==> src/rtl/shift_ctrl_pkg.sv <==
// Shared types and defaults for the shift arbiter controller.
// Tie-break policy is selected by SHFCTL_FIXED_PRIO_EN inside rr_arbiter_2.
package shift_ctrl_pkg;

    localparam int DW_DEF       = 16;
    localparam int SW_DEF       = 4;
    localparam int STEP_MAX_DEF = 4;

    localparam logic DIR_LEFT  = 1'b0;
    localparam logic DIR_RIGHT = 1'b1;

    typedef enum logic [1:0] {
        IDLE,
        LOAD,
        SHIFT,
        DONE
    } state_t;

endpackage

==> src/rtl/rr_arbiter_2.sv <==
// Two-way request arbiter with last-served pointer.
// Define SHFCTL_FIXED_PRIO_EN to make requester 0 always win ties (no pointer).
module rr_arbiter_2 (
    input  logic       clk,
    input  logic       rst,
    input  logic [1:0] req,
    input  logic       update,
    output logic [1:0] grant
);

`ifdef SHFCTL_FIXED_PRIO_EN
    logic unused_ok;
    assign unused_ok = &{1'b0, clk, rst, update};

    always_comb begin
        grant = 2'b00;
        if (req[0])
            grant = 2'b01;
        else if (req[1])
            grant = 2'b10;
    end
`else
    // Index of the requester served most recently; reset value lets 0 win first tie.
    logic last_reg;

    always_ff @(posedge clk or negedge rst) begin
        if (!rst)
            last_reg <= 1'b1;
        else if (update)
            last_reg <= grant[1];
    end

    always_comb begin
        grant = req;
        if (req == 2'b11)
            grant = last_reg ? 2'b01 : 2'b10;
    end
`endif

endmodule

==> src/rtl/shift_arbiter_ctrl.sv <==
// Sequences shift operations from two requesters onto one shared registered shifter.
// Tie-break policy follows SHFCTL_FIXED_PRIO_EN (see rr_arbiter_2).
module shift_arbiter_ctrl
    import shift_ctrl_pkg::*;
#(
    parameter int DW       = DW_DEF,
    parameter int SW       = SW_DEF,
    parameter int STEP_MAX = STEP_MAX_DEF
) (
    input  logic               clk,
    input  logic               rst,
    input  logic [1:0]         req_valid,
    output logic [1:0]         req_ready,
    input  logic [1:0][DW-1:0] req_data,
    input  logic [1:0][SW-1:0] req_amt,
    input  logic [1:0]         req_dir,
    output logic               rsp_valid,
    input  logic               rsp_ready,
    output logic               rsp_id,
    output logic [DW-1:0]      rsp_data,
    output logic               shf_load,
    output logic               shf_enb,
    output logic [DW-1:0]      shf_data,
    output logic [SW-1:0]      shf_value,
    output logic               shf_dir,
    input  logic [DW-1:0]      shf_q,
    output logic               busy
);

    localparam logic [SW-1:0] STEP = SW'(STEP_MAX);

    state_t        state_reg, state_next;
    logic [DW-1:0] data_reg;
    logic [SW-1:0] rem_reg;
    logic          dir_reg;
    logic          id_reg;

    logic [1:0]    grant;
    logic          accept;
    logic          sel;
    logic [SW-1:0] step;

    rr_arbiter_2 u_arb (
        .clk    (clk),
        .rst    (rst),
        .req    (req_valid),
        .update (accept),
        .grant  (grant)
    );

    assign accept = (state_reg == IDLE) && (grant != 2'b00);
    assign sel    = grant[1];
    assign step   = (rem_reg > STEP) ? STEP : rem_reg;

    always_ff @(posedge clk or negedge rst) begin
        if (!rst) begin
            state_reg <= IDLE;
            data_reg  <= '0;
            rem_reg   <= '0;
            dir_reg   <= 1'b0;
            id_reg    <= 1'b0;
        end else begin
            state_reg <= state_next;
            if (accept) begin
                data_reg <= req_data[sel];
                rem_reg  <= req_amt[sel];
                dir_reg  <= req_dir[sel];
                id_reg   <= sel;
            end else if (state_reg == SHIFT) begin
                rem_reg <= rem_reg - step;
            end
        end
    end

    always_comb begin
        state_next = state_reg;
        req_ready  = 2'b00;
        rsp_valid  = 1'b0;
        rsp_id     = 1'b0;
        rsp_data   = '0;
        shf_load   = 1'b0;
        shf_enb    = 1'b0;
        shf_data   = '0;
        shf_value  = '0;
        shf_dir    = DIR_LEFT;
        case (state_reg)
            IDLE: begin
                // Gate with reset so grants vanish the moment reset asserts.
                req_ready = rst ? grant : 2'b00;
                if (accept)
                    state_next = LOAD;
            end
            LOAD: begin
                shf_load   = 1'b1;
                shf_data   = data_reg;
                shf_dir    = dir_reg;
                state_next = (rem_reg == '0) ? DONE : SHIFT;
            end
            SHIFT: begin
                shf_enb   = 1'b1;
                shf_value = step;
                shf_dir   = dir_reg;
                if (rem_reg == step)
                    state_next = DONE;
            end
            DONE: begin
                rsp_valid = 1'b1;
                rsp_id    = id_reg;
                rsp_data  = shf_q;
                shf_dir   = dir_reg;
                if (rsp_ready)
                    state_next = IDLE;
            end
            default: state_next = IDLE;
        endcase
    end

    assign busy = (state_reg != IDLE);

endmodule

==> config.mk <==
export PLATFORM = ihp-sg13g2
export DESIGN_NAME = shift_arbiter_ctrl
export DESIGN_NICKNAME = d
export VERILOG_FILES = /design/src/rtl/shift_ctrl_pkg.sv /design/src/rtl/rr_arbiter_2.sv /design/src/rtl/shift_arbiter_ctrl.sv
export SDC_FILE = /design/constraint.sdc
export NUM_CORES = 1
export LEC_CHECK = 0
export BUFFER_PORTS_ARGS = -buffer_cell sg13g2_buf_2
export CORE_MARGIN = 17
export CORE_UTILIZATION = 49
export DETAILED_ROUTE_END_ITERATION = 12
export HOLD_SLACK_MARGIN = 0.12
export PLACE_DENSITY_LB_ADDON = 0.1
export SETUP_SLACK_MARGIN = 0.05
export SLEW_MARGIN = 0
export SYNTH_ARGS = -nofsm -noshare
export SYNTH_HDL_FRONTEND = slang
export SYNTH_HIERARCHICAL = 1
export SYNTH_SLANG_ARGS = --single-unit
==> constraint.sdc <==
create_clock -name clk -period 1.7 [get_ports clk]
set_clock_uncertainty 0.1 [all_clocks]
set_input_delay 0.17 -clock clk [delete_from_list [all_inputs] [get_ports clk]]
set_output_delay 0.17 -clock clk [all_outputs]
set_load 0.05 [all_outputs]
==> results of run 1 <==
## per-stage QoR
step           area, um2  setup slack (ns)
2_1_floorplan       2950            0.4345
3_3_place_gp        3832            0.3484
3_5_place_dp        3832            0.3475
4_1_cts             4280            0.1074
5_1_grt             4284           0.05646
6_report            4284            0.1464
## cell type report
| type | count | area (um2) | share of cell area, % |
|---|---|---|---|
| clock buffers | 5 | 72.58 | 1.694 |
| clock inverters | 3 | 16.33 | 0.3812 |
| inverters | 6 | 38.10 | 0.8895 |
| multi-input cells | 153 | 1453 | 33.93 |
| flip-flops and latches | 25 | 1225 | 28.59 |
| tie cells | 1 | 7.258 | 0.1694 |
| repair buffers | 149 | 1471 | 34.35 |
## metal layers
metal | GRT usage, % | routed length (um)
Metal2 | 22.74 | 4521
Metal3 | 11.77 | 2853
Metal4 | 0 | 80
Metal5 | 0 | 0
## cell usage in the layout, fill, tap and decap left out, types with 2 or more instances in the layout
cell	instances
a21oi_1	28
a21oi_2	10
a22oi_1	7
and2_1	39
and3_1	2
buf_1	22
buf_2	105
buf_4	5
dfrbpq_1	25
dlygate4sd3_1	22
inv_1	8
nand2_1	3
nand2b_1	2
nand3_1	3
nor2_1	22
nor2_2	3
nor2b_1	19
o21ai_1	6
or2_1	3
## critical path: cells and delay by family
family	cells	cell delay, ns
buffers and inverters	4	0.99
AND/OR/NAND/NOR	5	0.39
## worst max-delay path by stage
stage          cells after the start  slack [ns]                startpoint                        to
2_1_floorplan                      5        0.43  state_reg[1]$_DFFE_PN0P_              rsp_data[10]
3_3_place_gp                       9        0.35              req_valid[0]       dir_reg$_DFFE_PN0P_
3_5_place_dp                       9        0.35              req_valid[0]  data_reg[11]$_DFFE_PN0P_
4_1_cts                            9        0.11              req_valid[0]    rem_reg[2]$_DFFE_PN0P_
5_1_grt                            9        0.06              req_valid[1]       dir_reg$_DFFE_PN0P_
6_report                           9        0.15              req_valid[0]    rem_reg[2]$_DFFE_PN0P_
## where the power goes
part           switching, mW  internal, mW
combinational           1.01         0.555
sequential             0.115          1.16
clock                  0.130         0.114
## cell families after synthesis
| group | share of synthesized area [%] |
|---|---|
| AND/OR/NAND/NOR | 29.40 |
| AO/OA/AOI/OAI | 18.44 |
| flip-flops | 41.52 |
| buffers and inverters | 9.103 |
| multiplexers | 1.292 |
| other | 0.2460 |
## what timing repair did
action / in CTS / in global routing
hold endpoints to repair: 22 / 0
hold buffers: 22 / 0
endpoints found under the setup margin: 0 / 1
gates resized for setup: 0 / 1
==> flow_summary.toml, run 1 <==
[cells_and_area]
fillers = 305
area.growth.synth_to_final_pct = 45.20
final_net_count = 404
fin_util_pct = 73.32
largest_reg_flops = 16
drive_above_1_share_pct = 37.13
antenna_cells = 0
stdcell_count = 342

[floorplan]
top_level_ports = 107
row_count = 20
fp.coreArea_mm2 = 0.005842
die_area_mm2 = 0.01245
die-height_um = 111.6
num_tap_cells = 0
initial_core_util_pct = 50.50
die_width_um = 111.6

[setup_path]
cp.required_ns = 1.68
r2r_start = "u_arb/last_reg$_DFFE_PN1P_"
critPathMaxFanout = 6
worstPathCellList = "dlygate4sd3_1 > buf_2 > nand2b_1 > and2_1 > buf_1 > nor2b_2 > nand3_1 > nand3_1 > dlygate4sd3_1"
slowest_delay_ns = 0.39
r2r_end = "rem_reg[2]$_DFFE_PN0P_"
criticalPathCategory = "in -> reg"
crit_path_start_kind = "primary input"
cp_slowest_cell = "dlygate4sd3_1"
critPathCaptureType = "flip-flop"
reg2regPathDepth = 7
worst_ep_arrival_time_ns = 1.53
regToRegSetupSlack_ns = 0.33

[placement]
dp.cells = 312
port_buffers = 105
routabilityCongestion = 0.5328
dp_hpwl_mm = 5.926

[sta]
rsz0062_at_grt = "false"
whs_ns = 0.1272
timing.slew.headroom_pct = 90.77
drv_fanout = 0
period_minus_slack_ns = 1.554
finalSetupViolCount = 0
period_share_pct = 91.39
finalMaxSlewViolations = 0
fin_tns_setup_ns = 0
hold_viol = 0
max_freq_ghz = 0.6437
tightest_slew_ns = 0.2314

[synthesis]
syn-num-nets = 262
synth.top_cells.by_count = "39 x and2_1, 28 x a21oi_1, 25 x dfrbpq_1"
yosys.area.top_type = "dfrbpq_1"
synth_cell_type_count = 27
yosys_warnings = 4
synthDominantCellAreaShare_pct = 41.52
synth_area_per_cell_um2 = 14.83
yosysSeqAreaShare_pct = 41.52
netlist_top_cells_area = "dfrbpq_1 42%, and2_1 12%, a21oi_1 8.6%"
ys_ff_latch = 25
synth.most_common_cell = "and2_1"
synth_cells = 199
syn_area_mm2 = 0.002950
synth_top_flop_cell = "dfrbpq_1"

[clock_tree]
clk_latency_ns = 0.19
cts.clk_slew.worst_paths_ns = 0.05
cts_tree = "built"
cts_max_path_buffers = 2
postCtsSetupRepairBufs = 0
htreeDepth = 2
cts_buffers = 5
root_buffer = "buf_4"
cts_num_sinks = 25

[worst_hold_path]
holdPathStages = 3
worstHoldPathType = "in -> reg"
hold_end = "data_reg[13]$_DFFE_PN0P_"
min_from = "req_data[29]"

[power]
leakage_nw = 126.8
power_mw = 3.087
peakVddDrop_mv = 5.972
power_density_mw_per_mm2 = 720.6

[routing]
wire_per_inst_um = 21.80
dr_total_vias = 1725
drtIter0Drc = 52
dr.pass1.iters = 4
via_per_inst = 5.044
ant_nets = 0
wl_mm = 7.455
route.detailed.drc = 0

[grt]
grt.total_usage_pct = 8.278
antenna_found_initial = 0
grt_max_degree = 9
grt_remaining_overflow = 0
grt_pass1_wl_mm = 11.59
grt_pass1_vias = 1780

[flow_run]
maxCapViolCount = 0

[outcome]
outcome = "finished, final reports clean"
Note: power is estimated with default switching activity, not from simulation.
==> run 2, diff against run 1 <==
ABC_AREA = 1   (was unset)
CORE_UTILIZATION = 50   (was 49)
==> run 2 against run 1 <==
Net effect:
- total power decreased by 0.11%
- count of clock-buffer cells in the layout did not move
- global-route usage is 0.50 points higher
- sequential share of layout area fell by 0.085 points
- routed wire length increased by 4.6%
- utilization grew 4.6 points
- flip-flop and latch count is the same
==> flow_summary.toml, run 2 <==
[floorplan]
fp.coreArea_mm2 = 0.005516
row_count = 19
top_level_ports = 107
num_tap_cells = 0
die-height_um = 111.3
die_width_um = 111.3
initial_core_util_pct = 54.11
die_area_mm2 = 0.01238

[cells_and_area]
area.growth.synth_to_final_pct = 43.95
drive_above_1_share_pct = 31.45
final_cell_mix = "105 x buf_2, 40 x o21ai_1, 34 x inv_1, 29 x nand2_1, 29 x nor2_1"
layout_commonest_cell = "buf_2"
final_net_count = 434
antenna_cells = 0
fillers = 276
multi_input_area_mm2 = 0.001330
stdcell_area_mm2 = 0.004297
largest_reg_flops = 16
seq_area_mm2 = 0.001225

[sta]
max_freq_ghz = 0.6588
fin_tns_setup_ns = 0
finalMaxSlewViolations = 0
period_share_pct = 89.30
period_minus_slack_ns = 1.518
hold_viol = 0
finalSetupViolCount = 0
drv_fanout = 0
timing.slew.headroom_pct = 91.89
tightest_slew_ns = 0.2034
whs_ns = 0.1281
rsz0062_at_grt = "false"
setup_ws_ns = 0.1820

[placement]
port_buffers = 105
dp_slack_ns = 0.3702
dp_hpwl_mm = 6.220
placed_cell_area_mm2 = 0.003865
routabilityCongestion = 0.5291

[clock_tree]
clk_latency_ns = 0.20
cts_max_path_buffers = 2
cts_num_sinks = 25
cts_tree = "built"
cts.clk_slew.worst_paths_ns = 0.05
cts_buffers = 5
htreeDepth = 2
cts_resized = 0
root_buffer = "buf_4"

[synthesis]
synth_top_flop_cell = "dfrbpq_1"
syn-num-nets = 292
synthDominantCellAreaShare_pct = 41.03
synth.top_cells.by_count = "40 x o21ai_1, 31 x inv_1, 29 x nand2_1, 29 x nor2_1, 25 x dfrbpq_1"
synth_cell_type_count = 21
netlist_top_cells_area = "dfrbpq_1 41%, o21ai_1 12%, nand2_1 7.1%"
synth.most_common_cell = "o21ai_1"
yosysSeqAreaShare_pct = 41.03
yosys.area.top_type = "dfrbpq_1"
ys_ff_latch = 25
syn_area_mm2 = 0.002985
synth_area_per_cell_um2 = 13.03
synth_cells = 229
yosys_warnings = 4

[setup_path]
crit_start = "u_arb/last_reg$_DFFE_PN1P_"
worstPathCellList = "nand2_2 > nand2_1 > buf_1 > inv_4 > buf_1 > o21ai_1 > dlygate4sd3_1 > o21ai_1"
critPathCaptureType = "flip-flop"
worst_ep_arrival_time_ns = 1.49
cp.required_ns = 1.68
r2r_start = "u_arb/last_reg$_DFFE_PN1P_"
regToRegSetupSlack_ns = 0.18
slowest_delay_ns = 0.39
cp_slowest_cell = "dlygate4sd3_1"
crit_path_start_kind = "flip-flop"
r2r_end = "data_reg[8]$_DFFE_PN0P_"
critPathMaxFanout = 8
critPathCapture = "data_reg[8]$_DFFE_PN0P_"
criticalPathCategory = "reg -> reg"
reg2regPathDepth = 8

[routing]
via_per_inst = 4.823
route.detailed.drc = 0
drtIter0Drc = 80
wl_mm = 7.801
dr.pass1.iters = 4
dr_total_vias = 1794
ant_nets = 0
wire_per_inst_um = 20.97

[grt]
grt_pass1_vias = 1867
grt_max_degree = 9
grt_pass1_wl_mm = 12.10
grt_remaining_overflow = 0
antenna_found_initial = 0
grt.total_usage_pct = 8.776

[power]
peakVddDrop_mv = 8.946
leakage_nw = 104.6
power_density_mw_per_mm2 = 717.7

[flow_run]
maxCapViolCount = 0

[worst_hold_path]
worstHoldPathType = "in -> reg"

[outcome]
outcome = "finished, final reports clean"
run 2: cells by family (layout without fill, tap and decap cells):
family                 count (synthesis)  in the layout  share of synthesized area, %
other                                  1              1                        0.2432
DFF                                   25             25                         41.03
and+or+nand+nor                      112            112                         30.88
AOI/OAI and AO/OA                     45             45                         13.68
buffers and inverters                 46            189                         14.16
run 2: routing by layer:
layer	up-vias	track usage [%]	wire length [um]
Metal1	1008	-	-
Metal5	-	0	0
Metal2	776	22.59	4337
Metal4	0	0	74
Metal3	10	13.62	3389
run 2: worst min path at each step:
stage,cells past startpoint,to,slack [ns],start
after floorplan,0,data_reg[0]$_DFFE_PN0P_,0.17,rst
after global placement,2,data_reg[0]$_DFFE_PN0P_,0.18,data_reg[0]$_DFFE_PN0P_
after detailed placement,2,data_reg[14]$_DFFE_PN0P_,0.18,data_reg[14]$_DFFE_PN0P_
after CTS,4,data_reg[10]$_DFFE_PN0P_,0.12,req_data[10]
after global routing,4,u_arb/last_reg$_DFFE_PN1P_,0.13,req_valid[1]
final,4,data_reg[12]$_DFFE_PN0P_,0.13,req_data[12]
run 2: critical path: cells and delay by family, from the launching register on:
kind / cells / cell delay, ns
buf+inv: 4 / 0.80
flops: 1 / 0.20
compound gates: 2 / 0.17
simple gates: 2 / 0.12
run 2: repair_timing:
action | CTS | global route
setup buffers | 0 | 0
hold buffers | 21 | 0
hold endpoints to repair | 23 | 0
setup endpoints to repair | 0 | 0
run 2: final cells by class:
type	count	share of cell area (%)
Timing Repair Buffer	147	33.70
Multi-Input combinational cell	157	30.95
Sequential cell	25	28.51
Inverter	34	4.603
Clock buffer	5	1.689
Clock inverter	3	0.3801
Tie cell	1	0.1689
run 2: stage by stage:
step | power, mW | utilization, % | instances
after floorplan | 2.462 | - | 229
after global placement | 2.786 | 70.07 | 343
after detailed placement | 2.817 | 70.07 | 343
after CTS | 3.088 | 77.89 | 372
after global routing | 3.272 | 77.89 | 372
final | 3.083 | 77.89 | 372
run 2: report_power, final:
| part | switching [mW] | total (mW) | internal, mW |
|---|---|---|---|
| Sequential | 0.107 | 1.29 | 1.18 |
| Combinational | 1.07 | 1.55 | 0.486 |
| Clock | 0.126 | 0.240 | 0.114 |
==> run 3, diff against run 2 <==
CORE_UTILIZATION = 42   (was 50)
clock period = 1.3 ns   (was 1.7 ns; I/O delays follow)
==> run 3 against run 2 <==
Net effect:
- count of clock-buffer cells in the layout stayed put
- worst setup slack worse by 0.056 ns
- first-iteration DRC count is 1.3% lower
- critical path depth is 1 lower
- worst hold slack worse by 0.012 ns
- largest cell class unchanged
- final area is 17% higher
- combinational power is 55% higher
- total power is 43% higher
- non-clock buffer count is 33 higher
==> flow_summary.toml, run 3 (synthesis results as in run 2) <==
[clock_tree]
cts_tree = "built"
clk_latency_ns = 0.19
root_buffer = "buf_4"
cts_num_sinks = 25
htreeDepth = 2
cts.clk_slew.worst_paths_ns = 0.05
cts_max_path_buffers = 2
cts_buffers = 5

[setup_path]
worst_ep_arrival_time_ns = 1.14
r2r_start = "u_arb/last_reg$_DFFE_PN1P_"
regToRegSetupSlack_ns = 0.13
cp.required_ns = 1.27
criticalPathCategory = "reg -> reg"
r2r_end = "rem_reg[1]$_DFFE_PN0P_"
crit_path_start_kind = "flip-flop"
critPathCaptureType = "flip-flop"
critPathMaxFanout = 7
reg2regPathDepth = 7

[cells_and_area]
largest_reg_flops = 16
fin_util_pct = 75.46
final_net_count = 467
antenna_cells = 0
drive_above_1_share_pct = 35.31
area.growth.synth_to_final_pct = 68.57
final_cell_mix = "97 x buf_2, 45 x dlygate4sd3_1, 40 x o21ai_1, 34 x inv_1, 26 x nand2_1"
layout_commonest_cell = "buf_2"
fillers = 324

[power]
leakage_nw = 148.5
peakVddDrop_mv = 11.00
power_density_mw_per_mm2 = 876.6

[sta]
rsz0062_at_grt = "false"
max_freq_ghz = 0.8520
drv_fanout = 0
finalMaxSlewViolations = 0
finalSetupViolCount = 0
period_share_pct = 90.29
timing.slew.headroom_pct = 90.77
setup_ws_ns = 0.1263
fin_tns_setup_ns = 0
period_minus_slack_ns = 1.174
hold_viol = 0
tightest_slew_ns = 0.2313

[worst_hold_path]
holdPathStages = 4
hold_end = "rem_reg[0]$_DFFE_PN0P_"
worstHoldPathType = "in -> reg"
min_from = "req_amt[0]"

[routing]
wl_mm = 8.565
dr.pass1.iters = 4
via_per_inst = 4.783
wire_per_inst_um = 21.15
drtIter0Drc = 79
ant_nets = 0
dr_total_vias = 1937
metal2_length_mm = 5.120
route.detailed.drc = 0
wl_metal4_um = 166
wl_metal3_mm = 3.264

[placement]
routabilityCongestion = 0.5402
dp_slack_ns = 0.1411
dp_hpwl_mm = 6.025
port_buffers = 105

[floorplan]
top_level_ports = 107
fp.coreArea_mm2 = 0.006668
initial_core_util_pct = 44.76
die_width_um = 118.3
die-height_um = 118.3
row_count = 21
die_area_mm2 = 0.01399
num_tap_cells = 0

[grt]
grt_max_degree = 9
antenna_found_initial = 0
grt_pass1_vias = 1949
grt.total_usage_pct = 8.327
grt_remaining_overflow = 0
grt_pass1_wl_mm = 12.97

[flow_run]
maxCapViolCount = 0

[outcome]
outcome = "finished, final reports clean"
==> run 3: changes by cell type in the layout (fill, tap and decap cells not counted), sizes merged <==
cell | before | now
buf | 131 | 140
dlygate4sd3 | 21 | 45
==> run 3: stage by stage <==
stage | power, mW | std cells | instance area [um2] | hold slack, ns
floorplan | 3.224 | 229 | 2988 | 0.1270
global placement | 3.675 | 343 | 3888 | 0.1772
detailed placement | 3.700 | 343 | 3888 | 0.1807
CTS | 4.169 | 397 | 4788 | 0.1942
global route | 4.684 | 405 | 5031 | 0.1614
finish | 4.411 | 405 | 5031 | 0.1162
==> run 3: worst max-delay path by stage <==
stage,startpoint,to,slack [ns],cells past startpoint
final,u_arb/last_reg$_DFFE_PN1P_,rem_reg[1]$_DFFE_PN0P_,0.13,7
after floorplan,state_reg[0]$_DFFE_PN0P_,shf_data[10],0.02,5
after CTS,state_reg[0]$_DFFE_PN0P_,shf_data[1],0.06,6
after global routing,state_reg[0]$_DFFE_PN0P_,shf_data[2],0.03,6
after detailed placement,req_valid[0],data_reg[7]$_DFFE_PN0P_,0.14,9
after global placement,req_valid[0],rem_reg[3]$_DFFE_PN0P_,0.16,10
==> run 3: per-layer routing <==
| metal | vias to the layer above | share of wire (%) | track usage [%] |
|---|---|---|---|
| Metal2 | 821 | 60 | 23.12 |
| Metal3 | 39 | 38 | 11.63 |
| Metal1 | 1075 | - | - |
| Metal4 | 2 | 1.9 | 0 |
| Metal5 | - | 0.16 | 0 |
==> run 3: power by group <==
group / switching, mW / internal [mW]
clock network: 0.166 / 0.149
logic: 1.49 / 0.920
registers: 0.134 / 1.55
total: 1.79 / 2.62
==> run 3: worst max-delay path, cell delays in order, from the launching register on <==
cell and delay, ns:
dfrbpq_2 0.20, nand2_2 0.04, nand2_2 0.07, buf_8 0.09
nor2b_1 0.05, a21oi_1 0.04, dlygate4sd3_1 0.38, o21ai_1 0.08
==> run 3: repair_timing <==
item                                   CTS  global route
endpoints found under the hold margin   27             0
setup endpoints to repair               15            37
resized for setup                       14            35
gates cloned                             0             0
hold buffers                            46             0
pin swaps                                0             3
setup buffers                            0             9
==> run 3: layout make-up <==
| type | count | area (um2) | area share, % |
|---|---|---|---|
| clock buffers | 5 | 72.58 | 1.442 |
| repair buffers | 180 | 2123 | 42.19 |
| tie cells | 1 | 7.258 | 0.1442 |
| clock inverters | 3 | 16.33 | 0.3246 |
| flip-flops and latches | 25 | 1230 | 24.45 |
| inverters | 34 | 201.4 | 4.003 |
| multi-input cells | 157 | 1381 | 27.44 |
